<file path="config.mk">
export PLATFORM = ihp-sg13g2
export DESIGN_NAME = control_decode
export DESIGN_NICKNAME = d
export VERILOG_FILES = /design/src/rtl/control_decode_pkg.sv /design/src/rtl/control_decode_comb.sv /design/src/rtl/control_decode.sv
export SDC_FILE = /design/constraint.sdc
export NUM_CORES = 1
export LEC_CHECK = 0
export BUFFER_PORTS_ARGS = -buffer_cell sg13g2_buf_2
export CORE_AREA = 17 17 80 83
export DETAILED_ROUTE_END_ITERATION = 7
export DIE_AREA = 0 0 97 100
export GPL_TIMING_DRIVEN = 0
export PLACE_DENSITY = 0.61
export SLEW_MARGIN = 5
export SYNTH_ARGS = -nofsm -noshare
export SYNTH_HDL_FRONTEND = slang
export SYNTH_SLANG_ARGS = --single-unit
</file>
<file path="constraint.sdc">
create_clock -name clk -period 0.8 [get_ports clk]
set_input_delay 0.16 -clock clk [delete_from_list [all_inputs] [get_ports clk]]
set_output_delay 0.16 -clock clk [all_outputs]
set_load 0.1 [all_outputs]
</file>
<file path="src/rtl/control_decode_pkg.sv">
// Shared encodings and the registered control word for the RV32I main control decoder.
package control_decode_pkg;

  typedef enum logic [1:0] {
    ImmI   = 2'b00,
    ImmS   = 2'b01,
    ImmU   = 2'b10,
    ImmRsv = 2'b11
  } imm_sel_e;

  typedef enum logic [1:0] {
    OpARs1  = 2'b00,
    OpAPc4  = 2'b01,
    OpAPc   = 2'b10,
    OpAZero = 2'b11
  } op_a_e;

  typedef enum logic [1:0] {
    NpcPlus4  = 2'b00,
    NpcBranch = 2'b01,
    NpcJal    = 2'b10,
    NpcJalr   = 2'b11
  } next_pc_e;

  localparam logic [2:0] AluR   = 3'b000;
  localparam logic [2:0] AluI   = 3'b001;
  localparam logic [2:0] AluB   = 3'b010;
  localparam logic [2:0] AluJ   = 3'b011;
  localparam logic [2:0] AluL   = 3'b100;
  localparam logic [2:0] AluS   = 3'b101;
  localparam logic [2:0] AluLui = 3'b110;
  localparam logic [2:0] AluAui = 3'b111;

  localparam logic [3:0] ClsNop = 4'd0;
  localparam logic [3:0] ClsR   = 4'd1;
  localparam logic [3:0] ClsI   = 4'd2;
  localparam logic [3:0] ClsL   = 4'd3;
  localparam logic [3:0] ClsS   = 4'd4;
  localparam logic [3:0] ClsB   = 4'd5;
  localparam logic [3:0] ClsJ   = 4'd6;
  localparam logic [3:0] ClsJr  = 4'd7;
  localparam logic [3:0] ClsLui = 4'd8;
  localparam logic [3:0] ClsAui = 4'd9;

  typedef struct packed {
    logic       reg_write;
    logic       branch;
    logic       op_b;
    logic       store;
    logic       mem_to_reg;
    imm_sel_e   imm_sel;
    op_a_e      op_a;
    next_pc_e   next_pc;
    logic [2:0] alu;
    logic [3:0] alu_sel;
  } ctrl_t;

  localparam ctrl_t CtrlNop = '{
    reg_write:  1'b0,
    branch:     1'b0,
    op_b:       1'b0,
    store:      1'b0,
    mem_to_reg: 1'b0,
    imm_sel:    ImmI,
    op_a:       OpARs1,
    next_pc:    NpcPlus4,
    alu:        AluR,
    alu_sel:    ClsNop
  };

endpackage

</file>
<file path="src/rtl/control_decode_comb.sv">
// Combinational priority decoder: instruction-class flags to control word.
module control_decode_comb
  import control_decode_pkg::*;
(
  input  logic  R,
  input  logic  I,
  input  logic  L,
  input  logic  S,
  input  logic  B,
  input  logic  J,
  input  logic  Jr,
  input  logic  lui,
  input  logic  aui,
  output ctrl_t ctrl
);

  // Priority: lui > aui > Jr > J > B > S > L > I > R.
  always_comb begin
    ctrl = CtrlNop;
    if (lui) begin
      ctrl.reg_write = 1'b1;
      ctrl.op_a      = OpAZero;
      ctrl.op_b      = 1'b1;
      ctrl.imm_sel   = ImmU;
      ctrl.alu       = AluLui;
      ctrl.alu_sel   = ClsLui;
    end else if (aui) begin
      ctrl.reg_write = 1'b1;
      ctrl.op_a      = OpAPc;
      ctrl.op_b      = 1'b1;
      ctrl.imm_sel   = ImmU;
      ctrl.alu       = AluAui;
      ctrl.alu_sel   = ClsAui;
    end else if (Jr) begin
      ctrl.reg_write = 1'b1;
      ctrl.op_a      = OpAPc4;
      ctrl.next_pc   = NpcJalr;
      ctrl.alu       = AluJ;
      ctrl.alu_sel   = ClsJr;
    end else if (J) begin
      ctrl.reg_write = 1'b1;
      ctrl.op_a      = OpAPc4;
      ctrl.next_pc   = NpcJal;
      ctrl.alu       = AluJ;
      ctrl.alu_sel   = ClsJ;
    end else if (B) begin
      ctrl.branch    = 1'b1;
      ctrl.next_pc   = NpcBranch;
      ctrl.alu       = AluB;
      ctrl.alu_sel   = ClsB;
    end else if (S) begin
      ctrl.store     = 1'b1;
      ctrl.op_b      = 1'b1;
      ctrl.imm_sel   = ImmS;
      ctrl.alu       = AluS;
      ctrl.alu_sel   = ClsS;
    end else if (L) begin
      ctrl.reg_write  = 1'b1;
      ctrl.op_b       = 1'b1;
      ctrl.mem_to_reg = 1'b1;
      ctrl.imm_sel    = ImmI;
      ctrl.alu        = AluL;
      ctrl.alu_sel    = ClsL;
    end else if (I) begin
      ctrl.reg_write = 1'b1;
      ctrl.op_b      = 1'b1;
      ctrl.imm_sel   = ImmI;
      ctrl.alu       = AluI;
      ctrl.alu_sel   = ClsI;
    end else if (R) begin
      ctrl.reg_write = 1'b1;
      ctrl.alu       = AluR;
      ctrl.alu_sel   = ClsR;
    end
  end

endmodule

</file>
<file path="src/rtl/control_decode.sv">
// Registered main control decoder. Define CONTROL_DECODE_ILLEGAL_EN to add the
// registered multi-flag `illegal` output.
module control_decode
  import control_decode_pkg::*;
(
  input  logic       clk,
  input  logic       rst_n,
  input  logic       R,
  input  logic       I,
  input  logic       L,
  input  logic       S,
  input  logic       B,
  input  logic       J,
  input  logic       Jr,
  input  logic       lui,
  input  logic       aui,
  output logic       regWrite,
  output logic       branch,
  output logic       opB,
  output logic       store,
  output logic       memToReg,
  output logic [1:0] immSel,
  output logic [1:0] opA,
  output logic [1:0] nextPc,
  output logic [2:0] alu,
`ifdef CONTROL_DECODE_ILLEGAL_EN
  output logic [3:0] aluSel,
  output logic       illegal
`else
  output logic [3:0] aluSel
`endif
);

  ctrl_t ctrl_d, ctrl_q;

  control_decode_comb u_comb (
    .R    (R),
    .I    (I),
    .L    (L),
    .S    (S),
    .B    (B),
    .J    (J),
    .Jr   (Jr),
    .lui  (lui),
    .aui  (aui),
    .ctrl (ctrl_d)
  );

  always_ff @(posedge clk) begin
    if (!rst_n) ctrl_q <= CtrlNop;
    else        ctrl_q <= ctrl_d;
  end

  assign regWrite = ctrl_q.reg_write;
  assign branch   = ctrl_q.branch;
  assign opB      = ctrl_q.op_b;
  assign store    = ctrl_q.store;
  assign memToReg = ctrl_q.mem_to_reg;
  assign immSel   = ctrl_q.imm_sel;
  assign opA      = ctrl_q.op_a;
  assign nextPc   = ctrl_q.next_pc;
  assign alu      = ctrl_q.alu;
  assign aluSel   = ctrl_q.alu_sel;

`ifdef CONTROL_DECODE_ILLEGAL_EN
  logic [8:0] flags;
  logic       multi_d, illegal_q;

  assign flags   = {aui, lui, Jr, J, B, S, L, I, R};
  // More than one bit set iff clearing the lowest set bit leaves something.
  assign multi_d = |(flags & (flags - 9'd1));

  always_ff @(posedge clk) begin
    if (!rst_n) illegal_q <= 1'b0;
    else        illegal_q <= multi_d;
  end

  assign illegal = illegal_q;
`endif

endmodule

</file>
==> flow_summary_export.csv, run 1 <==
group,metric,value,unit
timing,tightest_slew,0.215,ns
global_routing,grt.total_usage,0.0350,
critical_path,cp-start-kind,"flip-flop",
timing,rsz0062_at_grt,"no",
critical_path,worst_setup_path_end_kind,"primary output",
yosys,synth_common_cells,"dfrbpq_1, a21oi_1, nor2_1",
timing,drv_fanout,0,
layout,final_area,1590,µm²
pwr,ir_worst_vdd,8.95,mV
critical_path,slowest_stage,"dfrbpq_2",
placement,place_hpwl,1.76,mm
yosys,syn_area_per_cell,18.1,µm²
yosys,synthCells,63,
yosys,synthSimpleGateAreaFrac,0.202,
critical_path,crit_type,"reg2out",
clock_network,cts_buffers,5,
routing,drc,0,
timing,hold_ws,0.159,ns
critical_path,cp_num_buf_inv,2,
yosys,synth-seq-cells,15,
critical_path,slowest_delay,0.19,ns
pwr,powerDensity,1020,nW/µm²
layout,drive_above_1_share,0.363,
timing,hold_violations,0,
placement,placed_cell_area,1500,µm²
global_routing,grt_pass1_vias,562,
layout,areaGrowthSynthToFinish,39.2,%
min_path,hold_path.class,"in2reg",
timing,max_freq,1.33,GHz
die,row_count,16,
timing,period_needed,0.750,ns
timing,setup_ws,0.0505,ns
yosys,synthFlopType,"dfrbpq_1",
critical_path,endpoint,"immSel[1]",
critical_path,cp_cell_sequence,"buf_2 > buf_4",
placement,port_buffers,28,
yosys,synth_comb_area_leader,"simple AND/OR/NAND/NOR gates",
yosys,synth_most_common_cell,"dfrbpq_1",
timing,slew_headroom,0.914,
clock_network,clock-root-buffer,"buf_2",
layout,final_cells,113,
global_routing,grt_overflow_total,0,
run_status,status,"completed",
yosys,synth-compound-area-share,0.104,
critical_path,path_max_fanout,3,
clock_network,clkTransAtPathRegs,0.05,ns
routing,viasPerCell,4.55,
clock_network,htree_levels,2,
yosys,synthesis.area,1140,µm²
routing,wl_per_cell,19.1,µm
layout,fin_nets,123,
critical_path,crit_required,0.64,ns
placement,dp_cells,105,
pwr,cellLeakagePower,141,nW
critical_path,crit_arrival,0.59,ns
critical_path,worst-path-stages,2,
yosys,ys_types,18,
die,die_area,9700,µm²
placement,place_congestion,0.527,
routing,dr.pass1.iters,4,
timing,fin_crit_sh,0.937,
critical_path,cp-startpoint,"opA[1]",
die,start_util,0.302,
global_routing,grt_max_degree,8,
routing,drt_iter0_drc,40,
routing,routed_wl,2.15,mm
flow_run,cap_violations,0,
layout,fillCellCount,254,
layout,n_antenna_cell,0,
timing,setup_viol,0,
die,num_tap_cells,0,
routing,ant_nets,0,
die,coreArea,3770,µm²
global_routing,grt_pass1_wl,3.38,mm
timing,slew_violations,0,
critical_path,crit_family,"buffers and inverters",
yosys,synth.area.top_cells,"dfrbpq_1, a21oi_1, nor2_1",
yosys,yosysTopAreaCell,"dfrbpq_1",
yosys,synth_top_area_frac,0.645,
die,die_y,100,µm
routing,vias,514,
clock_network,clock-sinks,15,
clock_network,clk_path_buf_depth,2,
global_routing,antenna_found_initial,0,
clock_network,cts_tree,"built",
yosys,synthMuxAreaShare,0,
yosys,synth_seq_area_share,0.645,
yosys,synth-xor-area-share,0,
placement,place_ws,0.0431,ns
die,die_x,97,µm
timing,setup_tns,0,ns
die,pin_count,29,
yosys,ys_warn_count,1,
## what timing repair did
| item | CTS | global route |
|---|---|---|
| setup endpoints to repair | 3 | 0 |
| hold buffers | 0 | 0 |
| gates resized for setup | 3 | 0 |
| setup buffers | 0 | 0 |
| hold endpoints to repair | 0 | 0 |
## registers in the layout, indices dropped and copies added, names as in the netlist
register  count
regWrite      1
aluSel        3
opA           2
branch        1
nextPc        2
immSel        1
alu           3
opB           1
memToReg      1
## per-stage QoR
step           power [W]   util
6_report         0.00162  0.420
5_1_grt          0.00168  0.420
4_1_cts          0.00163  0.420
3_5_place_dp     0.00131  0.399
3_3_place_gp     0.00131  0.399
2_1_floorplan    0.00124      -
## worst min path at each step
stage | startpoint | to | slack, ns | cells past startpoint
after global routing | rst_n | opB | 0.15 | 2
after floorplan | S | memToReg | 0.22 | 1
after detailed placement | rst_n | opB | 0.34 | 2
final | S | memToReg | 0.16 | 2
after CTS | S | memToReg | 0.16 | 2
after global placement | rst_n | opB | 0.34 | 2
## routing by layer
metal | part of all wire | GRT usage | routed length, µm
Metal2 | 0.54 | 0.0932 | 1170
Metal5 | 0 | 0 | 0
Metal4 | 0 | 0 | 0
Metal3 | 0.45 | 0.0528 | 980
## layout by cell type, fill, tap and decap left out
master / instances
a21oi_1: 9
and2_1: 1
buf_1: 2
buf_2: 33
buf_4: 3
dfrbpq_1: 13
dfrbpq_2: 2
inv_1: 6
nand2_1: 1
nand2_2: 1
nand2b_1: 1
nor2_1: 8
nor2_2: 1
nor2b_1: 3
nor3_1: 5
nor4_1: 1
o21ai_1: 4
or2_1: 2
or2_2: 1
or3_1: 1
tiehi: 15
## power breakdown
part / switching, W / internal [W]
sequential: 0.00000463 / 0.00104
combinational: 0.000194 / 0.0000583
clock: 0.000163 / 0.000155
## cell families after synthesis
kind of cell,after synthesis
AOI/OAI and AO/OA,13
DFF,15
other,1
buffers and inverters,8
and+or+nand+nor,26
## cell type report
type / instances / area [µm²] / area share
Buffer: 3 / 27.2 / 0.0172
Clock buffer: 7 / 59.9 / 0.0378
Clock inverter: 1 / 5.44 / 0.00343
Inverter: 5 / 27.2 / 0.0172
Multi-Input combinational cell: 39 / 348 / 0.220
Sequential cell: 15 / 738 / 0.466
Tie cell: 15 / 109 / 0.0686
Timing Repair Buffer: 28 / 270 / 0.170
(Power assumes the default switching activity.)
==> inputs of run 2 (changes only) <==
--- a/config.mk
+++ b/config.mk
@@ -10,7 +10,8 @@
 export DETAILED_ROUTE_END_ITERATION = 7
 export DIE_AREA = 0 0 97 100
 export GPL_TIMING_DRIVEN = 0
-export PLACE_DENSITY = 0.61
+export MAX_ROUTING_LAYER = Metal4
+export PLACE_DENSITY_LB_ADDON = 0.25
 export SLEW_MARGIN = 5
 export SYNTH_ARGS = -nofsm -noshare
 export SYNTH_HDL_FRONTEND = slang
==> run 2 against run 1 <==
Net effect: count of clock-buffer cells in the layout stayed put; critical path type unchanged; highest routed layer is now Metal4; non-clock buffer count stayed put; largest cell class unchanged; first-iteration DRC count is 40% lower; worst hold slack worse by 0.0063 ns; routed wire length is 1.1% higher; worst setup slack worse by 0.0080 ns; sequential share of layout area stayed put; sequential power hardly changed; fmax is 1.1% lower; final cell count stayed put.
==> flow_summary_export.csv, run 2 (synthesis gave the netlist of run 1 again) <==
group,metric,value,unit
clock_network,clk_path_buf_depth,2,
layout,areaGrowthSynthToFinish,39.2,%
layout,mostFrequentLayoutCell,"buf_2",
routing,drt_iter0_drc,24,
clock_network,clkTransAtPathRegs,0.05,ns
timing,fin_crit_sh,0.947,
timing,slew_headroom,0.912,
timing,tightest_slew,0.220,ns
critical_path,crit_family,"buffers and inverters",
die,die_area,9700,µm²
clock_network,htree_levels,2,
pwr,p_switching,0.000365,W
layout,most-common-layout-cells,"buf_2, tiehi, dfrbpq_1",
layout,n_antenna_cell,0,
min_path,hold_depth,2,
layout,final_cells,113,
critical_path,slowest_stage,"dfrbpq_2",
routing,dr.pass1.iters,4,
clock_network,clock-sinks,15,
timing,hold_violations,0,
critical_path,cp_num_buf_inv,2,
routing,viasPerCell,4.55,
critical_path,path_max_fanout,3,
placement,port_buffers,28,
routing,vias,514,
clock_network,ctsHoldBuffers,0,
critical_path,cp_cell_sequence,"buf_2 > buf_4",
pwr,powerDensity,1020,nW/µm²
clock_network,cts_buffers,5,
pwr,ir_worst_vdd,5.91,mV
die,row_count,16,
routing,routed_wl,2.18,mm
global_routing,grt_overflow_total,0,
pwr,seqPwrFrac,0.646,
timing,setup_viol,0,
die,pin_count,29,
routing,ant_nets,0,
pwr,p_int,0.00125,W
placement,dp_cells,105,
pwr,combPwrFrac,0.157,
pwr,cellLeakagePower,140,nW
critical_path,cp-start-kind,"flip-flop",
die,num_tap_cells,0,
clock_network,cts_tree,"built",
run_status,status,"completed",
routing,drc,0,
placement,place_congestion,0.620,
min_path,hold_path.class,"in2reg",
die,coreArea,3770,µm²
critical_path,slowest_delay,0.19,ns
flow_run,cap_violations,0,
die,die_y,100,µm
layout,fin_nets,123,
pwr,netSwitchingFraction,0.226,
global_routing,grt_max_degree,8,
pwr,p_clk_frac,0.198,
timing,slew_violations,0,
timing,rsz0062_at_grt,"no",
min_path,hp-start,"S",
critical_path,crit_required,0.64,ns
layout,fillCellCount,262,
global_routing,grt_pass1_wl,3.26,mm
critical_path,crit_type,"reg2out",
timing,drv_fanout,0,
placement,place_hpwl,1.77,mm
timing,max_freq,1.32,GHz
min_path,whs_endpoint,"memToReg",
critical_path,worst_setup_path_end_kind,"primary output",
timing,period_needed,0.758,ns
layout,seq_area,738,µm²
global_routing,antenna_found_initial,0,
layout,multi_input_area,348,µm²
die,start_util,0.302,
die,die_x,97,µm
clock_network,clock-root-buffer,"buf_2",
layout,drive_above_1_share,0.363,
routing,wl_per_cell,19.3,µm
global_routing,grt_pass1_vias,556,
critical_path,crit_arrival,0.60,ns
global_routing,grt.total_usage,0.0485,
timing,setup_tns,0,ns
[run 2: how the worst max path moves through the flow]
stage / from / end / slack, ns / depth (start not counted)
global route: opA[1] / immSel[1] / 0.0007 / 2
finish: opA[1] / immSel[1] / 0.04 / 2
global placement: aui / memToReg / 0.05 / 4
detailed placement: B / opB / 0.04 / 4
CTS: opA[1] / immSel[1] / 0.03 / 2
floorplan: opA[1] / immSel[1] / 0.05 / 1
[run 2: cell type report]
type,count,area share
plain buffers,3,0.0172
clock buffers,7,0.0378
clock inverters,1,0.00343
inverters,5,0.0172
multi-input cells,39,0.220
flip-flops and latches,15,0.466
tie cells,15,0.0686
repair buffers,28,0.170
[run 2: timing repair]
item | 4_1_cts | 5_1_grt
endpoints found under the setup margin | 3 | 0
gates resized for setup | 3 | 0
setup buffers | 0 | 0
[run 2: stage by stage]
step | area, µm² | total power [W] | hold slack, ns | worst slack, ns | util
floorplan | 1250 | 0.00124 | 0.221 | 0.0516 | -
global placement | 1500 | 0.00131 | 0.348 | 0.0470 | 0.399
detailed placement | 1500 | 0.00131 | 0.346 | 0.0439 | 0.399
CTS | 1590 | 0.00163 | 0.142 | 0.0324 | 0.420
global route | 1590 | 0.00168 | 0.141 | 0.000692 | 0.420
finish | 1590 | 0.00162 | 0.153 | 0.0424 | 0.420
[run 2: metal layers]
metal | global-route usage | routed length [µm] | vias to the layer above
Metal1 | - | - | 299
Metal2 | 0.0943 | 1220 | 211
Metal3 | 0.0505 | 930 | 4
Metal4 | 0 | 27 | 0
Metal5 | - | 0 | -
[run 2: power by group through the flow]
stage	Sequential [W]	Clock (W)	Combinational, W
final	0.00105	0.000320	0.000254
after global routing	0.00105	0.000365	0.000268
after CTS	0.00105	0.000334	0.000254
after detailed placement	0.00106	0	0.000251
after global placement	0.00106	0	0.000249
after floorplan	0.00117	0	0.0000703
==> inputs of run 3 (changes only) <==
==> constraint.sdc (replaced) <==
create_clock -name clk -period 0.8 [get_ports clk]
set_input_delay 0 -clock clk [delete_from_list [all_inputs] [get_ports clk]]
set_output_delay 0 -clock clk [all_outputs]
set_load 0.1 [all_outputs]
==> run 3 against run 2 <==
Net effect: global-route usage increased by 0.19 points; core utilization is 0.29 points higher; critical path depth is 3 higher; non-clock buffer count increased by 3; final cell count rose by 0.88%; critical path type is now in2reg; cell area increased by 0.69%; first-iteration DRC count rose by 46%.
==> flow_summary_export.csv, run 3 (synthesis gave the netlist of run 1 again) <==
group,metric,value,unit
routing,ant_nets,0,
clock_network,post-cts-setup-buffers,0,
timing,fin_crit_sh,0.856,
clock_network,clkTransAtPathRegs,0.05,ns
die,num_tap_cells,0,
pwr,seqPwrFrac,0.661,
pwr,p_switching,0.000353,W
global_routing,grt.total_usage,0.0504,
placement,port_buffers,28,
pwr,netSwitchingFraction,0.223,
routing,wl_per_cell,19.2,µm
pwr,cellLeakagePower,140,nW
clock_network,clock-root-buffer,"buf_2",
layout,n_antenna_cell,0,
die,pin_count,29,
pwr,combPwrFrac,0.162,
placement,dp_cells,105,
critical_path,crit_required,0.86,ns
min_path,hold_depth,3,
global_routing,grt_max_degree,8,
global_routing,grt_overflow_total,0,
layout,drive_above_1_share,0.325,
routing,drc,0,
global_routing,antenna_found_initial,0,
min_path,hp-start,"B",
die,start_util,0.302,
die,die_y,100,µm
timing,hold_violations,0,
global_routing,grt_pass1_vias,569,
clock_network,htree_levels,2,
timing,setup_viol,0,
layout,final_cells,114,
timing,max_freq,1.46,GHz
timing,tightest_slew,0.227,ns
routing,dr_wl_metal4,16,µm
placement,placed_cell_area,1500,µm²
layout,fin_nets,126,
run_status,status,"completed",
min_path,hold_path.class,"in2reg",
die,die_area,9700,µm²
timing,slew_headroom,0.910,
min_path,whs_endpoint,"branch",
clock_network,cts_buffers,5,
die,die_x,97,µm
critical_path,crit_type,"in2reg",
timing,drv_fanout,0,
routing,wirelength_metal2,1.35,mm
flow_run,cap_violations,0,
timing,slew_violations,0,
critical_path,crit_arrival,0.74,ns
pwr,ir_worst_vdd,4.90,mV
global_routing,grt_pass1_wl,3.44,mm
routing,dr.pass1.iters,2,
layout,most-common-layout-cells,"buf_2, dfrbpq_1, tiehi",
timing,setup_ws,0.115,ns
clock_network,clk_path_buf_depth,2,
pwr,powerDensity,991,nW/µm²
routing,routed_wl,2.19,mm
die,coreArea,3770,µm²
routing,viasPerCell,4.61,
timing,rsz0062_at_grt,"no",
pwr,p_int,0.00123,W
critical_path,worst_setup_path_end_kind,"flip-flop",
clock_network,clock-sinks,15,
placement,place_hpwl,1.80,mm
routing,drt_iter0_drc,35,
die,row_count,16,
layout,final_area,1600,µm²
layout,mostFrequentLayoutCell,"buf_2",
layout,areaGrowthSynthToFinish,40.1,%
routing,vias,526,
pwr,p_clk_frac,0.177,
placement,place_ws,0.200,ns
critical_path,path_max_fanout,6,
placement,place_congestion,0.579,
routing,wl_metal3,821,µm
clock_network,cts_tree,"built",
critical_path,cp-start-kind,"input port",
timing,period_needed,0.685,ns
==> run 3: worst max-delay path, cell delays in order <==
cell	delay, ns
dlygate4sd3_1	0.36
buf_2	0.10
or2_1	0.11
a21oi_1	0.10
a21oi_1	0.08
==> run 3: worst max-delay path by stage <==
stage / start / to / slack (ns) / cells after the start
2_1_floorplan: opA[1] / immSel[1] / -0.07 / 1
3_3_place_gp: B / alu[2] / 0.20 / 4
3_5_place_dp: B / alu[2] / 0.20 / 4
4_1_cts: L / regWrite / 0.12 / 5
5_1_grt: S / regWrite / 0.08 / 5
6_report: L / regWrite / 0.12 / 5
==> run 3: per-stage QoR <==
stage / hold WS, ns / power, W / setup TNS [ns] / util
after global placement: 0.183 / 0.00130 / 0 / 0.397
after detailed placement: 0.180 / 0.00131 / 0 / 0.397
final: 0.0177 / 0.00158 / 0 / 0.423
after CTS: 0.0172 / 0.00160 / 0 / 0.423
after floorplan: 0.0607 / 0.00124 / -0.136 / -
after global routing: 0.000648 / 0.00165 / 0 / 0.423
==> run 3: power groups by stage <==
stage                     sequential, W  clock [W]  combinational [W]
after global placement          0.00106          0           0.000248
after global routing            0.00104   0.000332           0.000274
after CTS                       0.00104   0.000298           0.000259
final                           0.00105   0.000279           0.000257
after floorplan                 0.00117          0          0.0000691
after detailed placement        0.00106          0           0.000249
==> run 3: cell type report <==
cell class / instances / area, µm²
Timing Repair Buffer: 31 / 303
Buffer: 3 / 23.6
Inverter: 5 / 27.2
Sequential cell: 15 / 735
Fill cell: 253 / 2180
Tie cell: 15 / 109
Clock buffer: 5 / 45.4
Clock inverter: 1 / 5.44
Multi-Input combinational cell: 39 / 348
==> run 3: repair_timing <==
action	CTS	global route
hold endpoints to repair	2	0
hold buffers	3	0
gates resized for setup	0	0
==> run 3: layer usage <==
layer	global-route usage	part of all wire
Metal5	-	0
Metal4	0	0.0073
Metal3	0.0471	0.38
Metal2	0.105	0.62
